File: src/rtl/dm_access_arbiter.sv
// Round-robin arbiter sharing one data-memory port between NUM_CORES requesters.
// Define DM_ARB_FIXED_PRIO_EN for fixed priority (core 0 highest) instead.
module dm_access_arbiter #(
  parameter int NUM_CORES = 4,
  parameter int ADDR_W    = 16,
  parameter int DATA_W    = 16,
  parameter int MEM_LAT   = 2
) (
  input  logic                        clk,
  input  logic                        rst,
  input  logic [NUM_CORES-1:0]        req,
  input  logic [NUM_CORES-1:0]        we,
  input  logic [NUM_CORES*ADDR_W-1:0] addr,
  input  logic [NUM_CORES*DATA_W-1:0] wdata,
  output logic [NUM_CORES-1:0]        ack,
  output logic [DATA_W-1:0]           rdata,
  output logic [ADDR_W-1:0]           mem_addr,
  output logic [DATA_W-1:0]           mem_wdata,
  output logic                        mem_we,
  input  logic [DATA_W-1:0]           mem_rdata,
  output logic                        busy
);

  localparam int IDX_W = (NUM_CORES > 1) ? $clog2(NUM_CORES) : 1;
  localparam int CNT_W = (MEM_LAT > 1) ? $clog2(MEM_LAT) : 1;

  typedef enum logic [1:0] {
    IDLE,
    ACCESS,
    DONE
  } state_e;

  state_e             state_q, state_d;
  logic [IDX_W-1:0]   gnt_q, gnt_d;
  logic [IDX_W-1:0]   pick;
  logic [CNT_W-1:0]   cnt_q, cnt_d;
  logic               we_q, we_d;
  logic [ADDR_W-1:0]  addr_q, addr_d;
  logic [DATA_W-1:0]  wdata_q, wdata_d;
  logic [DATA_W-1:0]  rdata_q, rdata_d;

`ifdef DM_ARB_FIXED_PRIO_EN
  always_comb begin
    pick = '0;
    for (int i = NUM_CORES - 1; i >= 0; i--) begin
      if (req[i]) pick = IDX_W'(i);
    end
  end
`else
  logic [IDX_W-1:0] rr_ptr_q, rr_ptr_d;
  logic [IDX_W:0]   cand;
  logic             hit;

  // Scan rr_ptr, rr_ptr+1, ... modulo NUM_CORES; first set req wins.
  always_comb begin
    pick = '0;
    hit  = 1'b0;
    cand = '0;
    for (int k = 0; k < NUM_CORES; k++) begin
      cand = {1'b0, rr_ptr_q} + (IDX_W+1)'(k);
      if (cand >= (IDX_W+1)'(NUM_CORES)) begin
        cand = cand - (IDX_W+1)'(NUM_CORES);
      end
      if (!hit && req[cand[IDX_W-1:0]]) begin
        hit  = 1'b1;
        pick = cand[IDX_W-1:0];
      end
    end
  end
`endif

  always_comb begin
    state_d = state_q;
    gnt_d   = gnt_q;
    cnt_d   = cnt_q;
    we_d    = we_q;
    addr_d  = addr_q;
    wdata_d = wdata_q;
    rdata_d = rdata_q;
`ifndef DM_ARB_FIXED_PRIO_EN
    rr_ptr_d = rr_ptr_q;
`endif
    case (state_q)
      IDLE: begin
        if (|req) begin
          gnt_d   = pick;
          we_d    = we[pick];
          addr_d  = addr[int'(pick)*ADDR_W +: ADDR_W];
          wdata_d = wdata[int'(pick)*DATA_W +: DATA_W];
          cnt_d   = CNT_W'(MEM_LAT - 1);
          state_d = ACCESS;
        end
      end
      ACCESS: begin
        if (cnt_q == '0) begin
          if (!we_q) rdata_d = mem_rdata;
          state_d = DONE;
        end else begin
          cnt_d = cnt_q - 1'b1;
        end
      end
      DONE: begin
        state_d = IDLE;
`ifndef DM_ARB_FIXED_PRIO_EN
        rr_ptr_d = (gnt_q == IDX_W'(NUM_CORES - 1)) ? '0 : gnt_q + 1'b1;
`endif
      end
      default: state_d = IDLE;
    endcase
  end

  always_ff @(posedge clk) begin
    if (rst) begin
      state_q  <= IDLE;
      gnt_q    <= '0;
      cnt_q    <= '0;
      we_q     <= 1'b0;
      addr_q   <= '0;
      wdata_q  <= '0;
      rdata_q  <= '0;
`ifndef DM_ARB_FIXED_PRIO_EN
      rr_ptr_q <= '0;
`endif
    end else begin
      state_q  <= state_d;
      gnt_q    <= gnt_d;
      cnt_q    <= cnt_d;
      we_q     <= we_d;
      addr_q   <= addr_d;
      wdata_q  <= wdata_d;
      rdata_q  <= rdata_d;
`ifndef DM_ARB_FIXED_PRIO_EN
      rr_ptr_q <= rr_ptr_d;
`endif
    end
  end

  // Latched regs only change on a grant, so they hold outside ACCESS.
  always_comb begin
    ack = '0;
    if (state_q == DONE) ack[gnt_q] = 1'b1;
  end

  assign mem_addr  = addr_q;
  assign mem_wdata = wdata_q;
  assign mem_we    = (state_q == ACCESS) && we_q;
  assign busy      = (state_q != IDLE);
  assign rdata     = rdata_q;

endmodule

File: config.mk
export PLATFORM = ihp-sg13g2
export DESIGN_NAME = dm_access_arbiter
export DESIGN_NICKNAME = d
export VERILOG_FILES = /design/src/rtl/dm_access_arbiter.sv
export SDC_FILE = /design/constraint.sdc
export NUM_CORES = 1
export LEC_CHECK = 0
export ABC_CLOCK_PERIOD_IN_PS = 1430
export BUFFER_PORTS_ARGS = -buffer_cell sg13g2_buf_2
export CAP_MARGIN = 40
export CORE_MARGIN = 20
export CORE_UTILIZATION = 45
export CTS_CLUSTER_SIZE = 4
export DETAILED_ROUTE_END_ITERATION = 7
export HOLD_SLACK_MARGIN = 0.05
export PLACE_DENSITY = 0.79
export SYNTH_ARGS = -nofsm -noshare
export SYNTH_HDL_FRONTEND = slang
export SYNTH_SLANG_ARGS = --single-unit
File: constraint.sdc
create_clock -name clk -period 1.43 [get_ports clk]
set_clock_uncertainty 0.15 [all_clocks]
set_input_delay 0.3575 -clock clk [delete_from_list [all_inputs] [get_ports clk]]
set_output_delay 0.3575 -clock clk [all_outputs]
set_load 0.005 [all_outputs]
Word-level counts from Yosys, hierarchy flattened
Cells that the tools add are included.

Muxes and demuxes: 31. Equal/unequal tests: 5. Reduce and logical (&&, ||, !) cells: 16. Multiply operators: 0. Bitwise gates (word level): 2. Shift operators: 2. Magnitude comparators: 11. Add/sub/neg operators: 9. Divide/modulo/power cells: 0.

Operator list (number): 64-bit by 7-bit variable part select with 16-bit output (2); 2-bit two-way mux (11); 2-bit by 3-bit less-than comparator with 1-bit output, second input constant (6); 1-bit two-way mux (11); 1-bit binary-select mux with 2-bit select (5); 3-bit >= comparator, second input constant (3); 2-bit by 1-bit subtractor with 2-bit output, second input constant (4); 2-bit by 2-bit adder with 3-bit output, second input constant (2); 2-bit AND reduction (3); 1-bit logical AND (5); 2-bit equality test, second input constant (2); 4-bit two-way mux (1); 2-bit inequality test, second input constant (2); 2-bit one-hot mux with 2 select lines (1); 2-bit nonzero test (2); 4-bit OR reduction (1); 2-bit by 1-bit adder with 3-bit output, second input constant (1); 2-bit by 3-bit >= comparator with 1-bit output, second input constant (1); 1-bit zero test (3); 3-bit AND reduction (1); 2-bit by 1-bit adder with 2-bit output, second input constant (1); 1-bit demux with 2-bit select (1); 2-bit by 1-bit equality test with 1-bit output, second input constant (1); 2-bit by 1-bit >= comparator with 1-bit output, second input constant (1); 4 further kinds (5).

Bits in registers: 56. Memory bits (read-only): 0. Output and inout port bits: 54. Latch bits: 0. Memory bits (writable): 0. Memories: 0. Logic and storage cells: 84.

Longest topological paths before layout
Gate-level depths: netlist (run 1).

Depth in word-level cells: 16. Gate-level depth with buffers: 9. Depth with buffers taken out: 5.

Worst setup path after synthesis (run 1)
OpenSTA, ideal clock, no wires.

Path type: input-to-reg. Start point: input port req[3]. End point: register wdata_q[5] (netlist: mem_wdata[5]). Data arrival time: 1.223 ns. Path slack: -0.059 ns. Data required time: 1.164 ns. Stages on the path: 7. Path through: buf_8 > nor2_1 > nor4_2 > buf_8 > o21ai_1 > a221oi_1 > or3_1.

Cells in the longest elaborated chain, start to end: 13.

RTL lines: start, declared (RTL line 11) `input logic [NUM_CORES-1:0] req,`; 1-bit binary-select mux with 2-bit select (RTL line 64) `if (!hit && req[cand[IDX_W-1:0]]) begin`; 1-bit two-way mux (not written as such) (RTL line 64); 1-bit two-way mux (RTL line 64); 1-bit zero test (RTL line 64); 1-bit logical AND (RTL line 64); 1-bit two-way mux (RTL line 64); 1-bit zero test (RTL line 64); 1-bit logical AND (RTL line 64); 1-bit two-way mux (RTL line 64); 1-bit zero test (RTL line 64); 1-bit logical AND (RTL line 64); 2-bit two-way mux (RTL line 64); 64-bit by 7-bit variable part select with 16-bit output (RTL line 89) `wdata_d = wdata[int'(pick)*DATA_W +: DATA_W];`; end signal, assigned (RTL line 130) `wdata_q <= wdata_d;`; end, declared (RTL line 39) `logic [DATA_W-1:0] wdata_q, wdata_d;`.

Several ways; a longest one is shown, not always the timed one. The select of a mux whose other input is x is not followed. A chain may end at the register's enable or synchronous reset.

Final worst setup path (run 1)
Start point: input port req[0]. End point: register addr_q[10] (netlist: mem_addr[10]).

Cells in the longest elaborated chain, start to end: 13.

RTL lines: 1-bit binary-select mux with 2-bit select (RTL line 64); 1-bit two-way mux (not written as such) (RTL line 64); 1-bit two-way mux (RTL line 64); 1-bit zero test (RTL line 64); 1-bit logical AND (RTL line 64); 1-bit two-way mux (RTL line 64); 1-bit zero test (RTL line 64); 1-bit logical AND (RTL line 64); 1-bit two-way mux (RTL line 64); 1-bit zero test (RTL line 64); 1-bit logical AND (RTL line 64); 2-bit two-way mux (RTL line 64); 64-bit by 7-bit variable part select with 16-bit output (RTL line 88) `addr_d = addr[int'(pick)*ADDR_W +: ADDR_W];`; end signal, assigned (RTL line 129) `addr_q <= addr_d;`; end, declared (RTL line 38) `logic [ADDR_W-1:0] addr_q, addr_d;`.

Several ways; a longest one is shown, not always the timed one. The select of a mux whose other input is x is not followed.

==> results by group, run 1 <==
Outcome
  • Status: finished with violations
  • Failing checks: negative setup slack

Synthesis
  • Distinct cells, synth: 29
  • Synthesized instance count: between 400 and 500
  • Synthesis Warnings: 1
  • Area of the mapped netlist: 0.00719 mm^2
  • Avg Cell Area, Syn: 14.9 um^2
  • Sequential fraction of the synthesis area: 0.381
  • Seq cells post-synth: 56

Placement
  • DP HPWL: 18,600 um
  • Dpl cells: 802
  • Setup WS pre-CTS: -0.255 ns
  • Placement Cell Area: 0.0101 mm^2
  • I/O Buffers: roughly 210
  • GPL Wtd Cong: 0.642

Global route
  • First-pass GRT wire length: 33,100 um
  • Largest net degree at the start of global routing: 9
  • Number of global-route vias before repair: 4,783
  • GR Overflow Total: 0
  • GRT Overall Usage: 0.104
  • Initial antenna violation count: 0

Setup path
  • Crit start category: input pin
  • Worst Path Max Fanout: 6
  • Worst path arrival time: 1.45 ns
  • Worst EP required: 1.41 ns
  • Crit path kind: input pin to flip-flop
  • Crit end category: flip-flop

Finish
  • Diodes inserted: 0
  • Layout area overhead: 46.6%
  • Post-route cell area: 0.0105 mm^2
  • Share of layout cells above drive strength 1: 0.380
  • Nets: 983
  • Post-Layout Cell Count: between 800 and 900

Timing
  • Worst Slack Setup Final: -0.0365 ns
  • Max Freq: slightly below 0.7 GHz
  • Period minus WS final: 1.47 ns
  • Unrepaired setup endpoints after global routing: yes
  • Max-fanout violation count: 0
  • Fin. max-slew vios: 0
  • Tightest Pin Transition: between 0.2 and 0.3 ns
  • Fin. Hold Viols: 0
  • Slew headroom: 0.895
  • Setup TNS: -0.0893 ns
  • Finish-stage setup viols: 8
  • Worst hold slack: roughly 0.13 ns
  • Ratio of final minimum period to clock period: 1.03

Routing
  • Drt wl/cell: ~27 um
  • # DRC: 0
  • DRT Pass-1 Iters: 4
  • Remaining antenna violation count: 0
  • Initial drt markers: approximately 280
  • Via count: 4,790
  • Vias/cell: 5.79
  • Final wirelength: 22,700 um

Clocking
  • Clock slew at reported path FFs: roughly 0.06 ns
  • # clock sinks: 56
  • Hold_buf cts: 0
  • Root Buffer Master: buf_4
  • CTS max path bufs: 2
  • CTS tree: built
  • Worst skew pair latency: between 0.2 and 0.25 ns
  • TritonCTS Buffers: 9
  • Max H-tree Level: 3

Power
  • Worst VDD drop: 8.03 mV
  • Switch share: 0.226
  • Pleak: 383 nW
  • Comb power frac: 0.265
  • Part of the power in registers: 0.589
  • Clock Power Share: 0.145
  • Net Sw Power: 923 uW
  • Power Internal: 3.17 mW
  • Power per cell area: roughly 390 mW/mm^2

Floorplanning
  • Die Span Y: about 170 um
  • Die ar.: 0.0277 mm^2
  • Die W: 166 um
  • N_taps: 0
  • Core ar.: 0.0153 mm^2
  • Number of cell rows: 32
  • Top Ports: 208
  • Initial Util: 0.471

Run
  • Max-Cap Viols: 0

Worst hold path
  • Hold Path Class: input pin to flip-flop
==> state kept, by name, summed over array words and instances (netlist names) <==
register   count
cnt_q          1
gnt_q          2
mem_addr      16
mem_wdata     16
rdata         16
rr_ptr_q       2
state_q        2
we_q           1
==> synth_stat cells <==
cell type / number / area [um^2]
xnor2_1: 1 / 14.5
nor2_1: 7 / 50.8
nand4_1: 2 / 21.8
or2_2: 2 / 21.8
dfrbpq_1: 56 / 2740
buf_8: 21 / 495
nand2_1: 34 / 247
tiehi: 1 / 7.26
or3_1: 34 / 432
or2_1: 1 / 9.07
nor2b_1: 4 / 36.3
buf_2: 22 / 200
buf_1: 14 / 102
and2_1: 34 / 308
nor2b_2: 1 / 12.7
a21oi_1: 54 / 490
nand3_1: 67 / 608
nor3_2: 1 / 16.3
and4_1: 1 / 14.5
buf_4: 2 / 29.0
nand2b_1: 6 / 54.4
inv_1: 3 / 16.3
nor2_2: 2 / 21.8
a21o_1: 1 / 12.7
a221oi_1: 33 / 479
nor3_1: 4 / 36.3
nor4_2: 2 / 43.5
o21ai_1: 72 / 653
or4_2: 1 / 16.3
==> critical path: stages <==
cell and delay (ns):
buf_2 0.09, nor2b_2 0.10, nor4_2 0.20, buf_1 0.13, buf_4 0.11, buf_1 0.08, o21ai_1 0.07, a221oi_1 0.18
or3_1 0.13
==> final cells by class <==
| cell class | count | area (um^2) |
|---|---|---|
| fillers | 730 | 4720 |
| flip-flops and latches | 56 | 2750 |
| tie cells | 56 | 406 |
| inverters | 3 | 18.1 |
| repair buffers | 339 | 3600 |
| multi-input cells | 364 | 3640 |
| clock buffers | 9 | 131 |
==> layer usage <==
metal	wire [um]	up-vias	global-route usage
Metal1	-	2429	-
Metal3	9900	168	0.162
Metal2	11800	2191	0.264
Metal4	945	2	0.00129
Metal5	19	-	0
==> worst paths after layout <==
check	end	slack, ns	cells past startpoint	start
worst max-delay path	mem_addr[10]$_SDFFE_PP0P_	-0.04	9	req[0]
worst min-delay path	rdata[8]$_SDFFE_PP0P_	0.13	3	mem_rdata[8]
worst max register to register	mem_addr[10]$_SDFFE_PP0P_	0	8	rr_ptr_q[0]$_SDFFE_PP0P_
worst min register to register	rdata[14]$_SDFFE_PP0P_	0.15	2	rdata[14]$_SDFFE_PP0P_
==> timing repair <==
item,CTS,global route
setup buffers,2,14
pin swaps,2,18
setup endpoints to repair,24,37
gates resized for setup,4,29
==> cell usage in the layout (no fill, tap or decap), drive strengths merged <==
cell type / n
a21o: 1
a21oi: 54
a221oi: 33
and2: 34
and4: 1
buf: 348
dfrbpq: 56
inv: 3
nand2: 34
nand2b: 6
nand3: 67
nand4: 2
nor2: 9
nor2b: 5
nor3: 5
nor4: 2
o21ai: 72
or2: 3
or3: 34
or4: 1
tiehi: 56
xnor2: 1
==> through the flow <==
stage | total power, mW | util
4_1_cts | 4.07 | 0.675
2_1_floorplan | 2.95 | -
5_1_grt | 4.25 | 0.691
3_3_place_gp | 3.44 | 0.664
6_report | 4.09 | 0.691
3_5_place_dp | 3.47 | 0.664
==> power groups by stage <==
stage / clock (mW) / sequential, mW / combinational [mW]
floorplan: 0 / 2.43 / 0.521
CTS: 0.618 / 2.41 / 1.04
finish: 0.595 / 2.41 / 1.09
detailed placement: 0 / 2.44 / 1.03
global route: 0.654 / 2.42 / 1.17
global placement: 0 / 2.44 / 1.00
==> cell families after synthesis <==
| family | share of synthesized area |
|---|---|
| xor+xnor | 0.00202 |
| compound gates | 0.227 |
| simple gates | 0.271 |
| other cells | 0.00101 |
| flops | 0.381 |
| buf+inv | 0.117 |
No activity file was read; power rests on OpenSTA's default activity.
==> run 2: changes to the inputs <==
--- a/config.mk
+++ b/config.mk
@@ -13,7 +13,7 @@
 export CTS_CLUSTER_SIZE = 4
 export DETAILED_ROUTE_END_ITERATION = 7
 export HOLD_SLACK_MARGIN = 0.05
-export PLACE_DENSITY = 0.79
+export PLACE_DENSITY = 0.81
 export SYNTH_ARGS = -nofsm -noshare
 export SYNTH_HDL_FRONTEND = slang
 export SYNTH_SLANG_ARGS = --single-unit
==> results by group, run 2 (synthesized netlist as in run 1, its figures left out) <==
Outcome
  • Status: finished, final reports clean (was finished with violations)

Power
  • Pleak: 383 nW (about the same)
  • Part of the power in registers: 0.590 (was 0.589)
  • Net Sw Power: 930 uW (was 923 uW)
  • Power per cell area: 389 mW/mm^2 (was 388 mW/mm^2)
  • Clock Power Share: 0.148 (was 0.145)
  • Worst VDD drop: 5.73 mV (was 8.03 mV)
  • Power Internal: 3.15 mW (was 3.17 mW)
  • Switch share: 0.228 (was 0.226)
  • Comb power frac: 0.262 (was 0.265)

Floorplanning
  • Initial Util: 0.471 (unchanged)
  • N_taps: 0 (unchanged)
  • Top Ports: 208 (unchanged)
  • Number of cell rows: 32 (unchanged)
  • Die W: 166 um (unchanged)
  • Die Span Y: 166 um (unchanged)
  • Core ar.: 0.0153 mm^2 (unchanged)
  • Die ar.: 0.0277 mm^2 (unchanged)

Finish
  • Final core occ: 0.688 (was 0.691)
  • Commonest non-fill, non-tap cell in the layout: buf_2 (unchanged)
  • Nets: 972 (was 983)
  • Diodes inserted: 0 (unchanged)
  • Most frequent cells in the layout: buf_2, o21ai_1, nand3_1, tiehi (was buf_2, o21ai_1, nand3_1, buf_1, tiehi)
  • Share of layout cells above drive strength 1: 0.379 (was 0.380)
  • Layout area overhead: 46.0% (was 46.6%)
  • Post-route cell area: 0.0105 mm^2 (about the same)

Timing
  • Unrepaired setup endpoints after global routing: yes (unchanged)
  • Ratio of final minimum period to clock period: 0.991 (was 1.03)
  • Slew headroom: 0.920 (was 0.895)
  • Worst hold slack: 0.138 ns (was 0.134 ns)
  • Tightest Pin Transition: 0.201 ns (was 0.262 ns)
  • Setup TNS: 0 ns (was -0.0893 ns)
  • Max-fanout violation count: 0 (unchanged)
  • Finish-stage setup viols: 0 (was 8)
  • Max Freq: 0.706 GHz (was 0.682 GHz)
  • Fin. max-slew vios: 0 (unchanged)
  • Period minus WS final: 1.42 ns (was 1.47 ns)
  • Fin. Hold Viols: 0 (unchanged)

Routing
  • # DRC: 0 (unchanged)
  • Initial drt markers: 287 (was 283)
  • Final wirelength: 23,100 um (was 22,700 um)
  • Drt wl/cell: 28.3 um (was 27.5 um)
  • Via count: 4,823 (was 4,790)
  • Remaining antenna violation count: 0 (unchanged)
  • DRT Pass-1 Iters: 4 (unchanged)
  • Vias/cell: 5.91 (was 5.79)

Setup path
  • Crit end category: flip-flop (unchanged)
  • Worst Path Max Fanout: 8 (was 6)
  • Crit path kind: input pin to flip-flop (unchanged)
  • Worst EP required: 1.41 ns (about the same)
  • Worst path arrival time: 1.39 ns (was 1.45 ns)
  • Crit start category: input pin (unchanged)

Global route
  • GR Overflow Total: 0 (unchanged)
  • First-pass GRT wire length: 34,100 um (was 33,100 um)
  • Number of global-route vias before repair: 4,790 (was 4,783)
  • Largest net degree at the start of global routing: 9 (unchanged)
  • Initial antenna violation count: 0 (unchanged)
  • GRT Overall Usage: 0.108 (was 0.104)

Clocking
  • Max H-tree Level: 3 (unchanged)
  • TritonCTS Buffers: 9 (unchanged)
  • # clock sinks: 56 (unchanged)
  • CTS max path bufs: 2 (unchanged)
  • Root Buffer Master: buf_4 (unchanged)
  • Worst skew pair latency: 0.23 ns (was 0.24 ns)
  • CTS tree: built (unchanged)
  • Clock slew at reported path FFs: 0.06 ns (about the same)
  • Hold_buf cts: 0 (unchanged)

Placement
  • DP HPWL: 19,500 um (was 18,600 um)
  • Placement Cell Area: 0.0102 mm^2 (was 0.0101 mm^2)
  • GPL Wtd Cong: 0.649 (was 0.642)
  • I/O Buffers: 207 (unchanged)

Worst hold path
  • Hold Path Class: input pin to flip-flop (unchanged)

Run
  • Max-Cap Viols: 0 (unchanged)
[run 2: per-layer routing]
layer / share of wire / up-vias / wire, um / GRT usage
Metal1: - / 2409 / - / -
Metal2: 0.51 / 2186 / 11800 / 0.277
Metal3: 0.44 / 226 / 10200 / 0.169
Metal4: 0.047 / 2 / 1090 / 0
Metal5: 0.00017 / - / 4 / 0
[run 2: timing repair]
action	CTS	global route
setup buffers	0	7
resized for setup	2	24
pin swaps	0	22
endpoints found under the setup margin	5	34
[run 2: layout make-up]
| class | instances | area [um^2] |
|---|---|---|
| Fill cell | 745 | 4770 |
| Multi-Input combinational cell | 364 | 3630 |
| Timing Repair Buffer | 328 | 3570 |
| Sequential cell | 56 | 2750 |
| Tie cell | 56 | 406 |
| Clock buffer | 9 | 131 |
| Inverter | 3 | 16.3 |
[run 2: path summary, 6_finish.rpt]
check	slack, ns	depth (start not counted)	startpoint	endpoint
worst max-delay path	0.01	9	req[0]	mem_wdata[10]$_SDFFE_PP0P_
worst min-delay path	0.14	3	mem_rdata[7]	rdata[7]$_SDFFE_PP0P_
worst max register to register	0.05	8	rr_ptr_q[0]$_SDFFE_PP0P_	mem_addr[4]$_SDFFE_PP0P_
worst min register to register	0.16	2	rdata[0]$_SDFFE_PP0P_	rdata[0]$_SDFFE_PP0P_
[run 2: power groups by stage]
stage	Sequential (mW)	Clock [mW]	Combinational [mW]
after floorplan	2.43	0	0.521
after global placement	2.44	0	0.998
after detailed placement	2.44	0	1.03
after CTS	2.41	0.622	1.04
after global routing	2.42	0.676	1.15
final	2.41	0.605	1.07
[run 2: critical path: stages]
cell	delay, ns
buf_2	0.08
nor2b_2	0.15
or4_2	0.15
buf_2	0.09
buf_8	0.08
buf_4	0.10
nand3_1	0.09
a221oi_1	0.17
or3_1	0.12
[run 2: through the flow]
step | std cells | setup WS, ns | total power [mW]
finish | 816 | 0.0131 | 4.08
global route | 816 | -0.0113 | 4.25
CTS | 809 | 0.00265 | 4.07
floorplan | 538 | -0.0578 | 2.95
global placement | 798 | -0.203 | 3.43
detailed placement | 800 | -0.283 | 3.48
==> run 3: changes to the inputs <==
==> config.mk (replaced) <==
export PLATFORM = ihp-sg13g2
export DESIGN_NAME = dm_access_arbiter
export DESIGN_NICKNAME = d
export VERILOG_FILES = /design/src/rtl/dm_access_arbiter.sv
export SDC_FILE = /design/constraint.sdc
export NUM_CORES = 1
export LEC_CHECK = 0
export ABC_CLOCK_PERIOD_IN_PS = 1350
export BUFFER_PORTS_ARGS = -buffer_cell sg13g2_buf_2
export CAP_MARGIN = 40
export CORE_MARGIN = 20
export CORE_UTILIZATION = 49
export CTS_CLUSTER_SIZE = 4
export DETAILED_ROUTE_END_ITERATION = 7
export HOLD_SLACK_MARGIN = 0.05
export PLACE_DENSITY = 0.84
export SYNTH_ARGS = -nofsm -noshare
export SYNTH_HDL_FRONTEND = slang
export SYNTH_SLANG_ARGS = --single-unit
==> constraint.sdc (replaced) <==
create_clock -name clk -period 1.35 [get_ports clk]
set_clock_uncertainty 0.15 [all_clocks]
set_input_delay 0.3375 -clock clk [delete_from_list [all_inputs] [get_ports clk]]
set_output_delay 0.3375 -clock clk [all_outputs]
set_load 0.005 [all_outputs]
==> results by group, run 3 (synthesized netlist as in run 1, its figures left out) <==
Outcome
  • Status: finished with violations (was finished, final reports clean)
  • Failing checks: negative setup slack

Timing
  • Unrepaired setup endpoints after global routing: yes (unchanged)
  • Slew headroom: 0.926 (was 0.920)
  • Period minus WS final: 1.41 ns
  • Fin. Hold Viols: 0 (unchanged)
  • Tightest Pin Transition: 0.185 ns (was 0.201 ns)
  • Fin. max-slew vios: 0 (unchanged)
  • Finish-stage setup viols: 24 (was 0)
  • Setup TNS: -0.675 ns (was 0 ns)
  • Ratio of final minimum period to clock period: 1.04
  • Max-fanout violation count: 0 (unchanged)
  • Max Freq: 0.709 GHz
  • Worst Slack Setup Final: -0.0596 ns (was 0.0131 ns)

Finish
  • Diodes inserted: 0 (unchanged)
  • Most frequent cells in the layout: buf_2, o21ai_1, nand3_1, buf_1, tiehi (was buf_2, o21ai_1, nand3_1, tiehi)
  • Share of layout cells above drive strength 1: 0.390 (was 0.379)
  • Post-route cell area: 0.0107 mm^2 (was 0.0105 mm^2)
  • Nets: 992 (was 972)
  • Commonest non-fill, non-tap cell in the layout: buf_2 (unchanged)
  • Layout area overhead: 48.8% (was 46.0%)

Placement
  • Setup WS pre-CTS: -0.286 ns (was -0.283 ns)
  • GPL Wtd Cong: 0.583 (was 0.649)
  • DP HPWL: 19,100 um (was 19,500 um)
  • I/O Buffers: 207 (unchanged)
  • Placement Cell Area: 0.0100 mm^2 (was 0.0102 mm^2)

Routing
  • Initial drt markers: 396 (was 287)
  • DRT Pass-1 Iters: 4 (unchanged)
  • Remaining antenna violation count: 0 (unchanged)
  • Vias/cell: 6.02 (was 5.91)
  • Drt wl/cell: 28.1 um (was 28.3 um)
  • Via count: 5,033 (was 4,823)
  • Final wirelength: 23,500 um (was 23,100 um)
  • # DRC: 0 (unchanged)

Floorplanning
  • N_taps: 0 (unchanged)
  • Die Span Y: 161 um (was 166 um)
  • Die ar.: 0.0260 mm^2 (was 0.0277 mm^2)
  • Die W: 161 um (was 166 um)
  • Number of cell rows: 31 (was 32)
  • Initial Util: 0.507 (was 0.471)
  • Top Ports: 208 (unchanged)
  • Core ar.: 0.0142 mm^2 (was 0.0153 mm^2)

Global route
  • GRT Overall Usage: 0.115 (was 0.108)
  • Largest net degree at the start of global routing: 9 (unchanged)
  • Initial antenna violation count: 0 (unchanged)
  • First-pass GRT wire length: 33,900 um (was 34,100 um)
  • GR Overflow Total: 0 (unchanged)
  • Number of global-route vias before repair: 4,751 (was 4,790)

Power
  • Overall power: 4.33 mW (was 4.08 mW)
  • Pleak: 307 nW (was 383 nW)
  • Worst VDD drop: 14.0 mV (was 5.73 mV)
  • Power per cell area: 405 mW/mm^2 (was 389 mW/mm^2)

Setup path
  • Crit start category: input pin (unchanged)
  • Crit path kind: input pin to flip-flop (unchanged)
  • Crit end category: flip-flop (unchanged)
  • Worst Path Max Fanout: 8 (unchanged)
  • Worst EP required: 1.32 ns (was 1.41 ns)
  • Worst path arrival time: 1.38 ns (was 1.39 ns)

Run
  • Max-Cap Viols: 0 (unchanged)

Clocking
  • CTS max path bufs: 2 (unchanged)
  • Max H-tree Level: 3 (unchanged)
  • CTS tree: built (unchanged)
  • Root Buffer Master: buf_4 (unchanged)
  • # clock sinks: 56 (unchanged)
  • Hold_buf cts: 0 (unchanged)
  • Worst skew pair latency: 0.24 ns (was 0.23 ns)
  • TritonCTS Buffers: 9 (unchanged)
  • Clock slew at reported path FFs: 0.05 ns (was 0.06 ns)

Worst hold path
  • Hold Path Class: input pin to flip-flop (unchanged)
==> run 3: timing repair <==
item / 4_1_cts / 5_1_grt
gates cloned: 0 / 0
hold endpoints to repair: 0 / 0
gates resized for setup: 15 / 39
endpoints found under the setup margin: 37 / 37
pin swaps: 9 / 32
setup buffers: 9 / 20
==> run 3: worst paths after layout <==
kind | startpoint | endpoint | slack (ns) | depth (start not counted)
worst max-delay path | req[1] | mem_addr[8]$_SDFFE_PP0P_ | -0.06 | 10
worst min-delay path | mem_rdata[5] | rdata[5]$_SDFFE_PP0P_ | 0.12 | 3
worst max register to register | rr_ptr_q[0]$_SDFFE_PP0P_ | mem_wdata[0]$_SDFFE_PP0P_ | -0.01 | 7
worst min register to register | rdata[5]$_SDFFE_PP0P_ | rdata[5]$_SDFFE_PP0P_ | 0.15 | 2
==> run 3: final cells by class <==
cell class	count	area [um^2]
timing repair buffer	348	3720
fill	645	3470
multi-input combinational	364	3670
inverter	3	18.1
clock buffer	9	131
tie	56	406
sequential	56	2750
==> run 3: worst max-delay path, stage by stage <==
cell and delay (ns):
buf_2 0.09, buf_8 0.09, nor4_2 0.18, buf_2 0.13, nor3_2 0.04, nand4_1 0.07
buf_2 0.12, buf_4 0.13, a21oi_1 0.05, or3_1 0.14
==> run 3: per-stage QoR <==
stage,hold slack [ns],cells,utilization
floorplan,0.135,538,-
global placement,0.135,798,0.708
detailed placement,0.140,798,0.708
CTS,0.103,816,0.727
global route,0.0862,836,0.755
finish,0.119,836,0.755
==> run 3: power breakdown <==
part,internal (mW),total (mW),switching [mW]
sequential,2.49,2.56,0.0723
combinational,0.622,1.16,0.539
clock,0.247,0.613,0.366
total,3.35,4.33,0.977
==> run 3: layer usage <==
layer / wire (um) / track usage
Metal5: 27 / 0
Metal2: 12100 / 0.310
Metal3: 9500 / 0.161
Metal4: 1800 / 0.00771
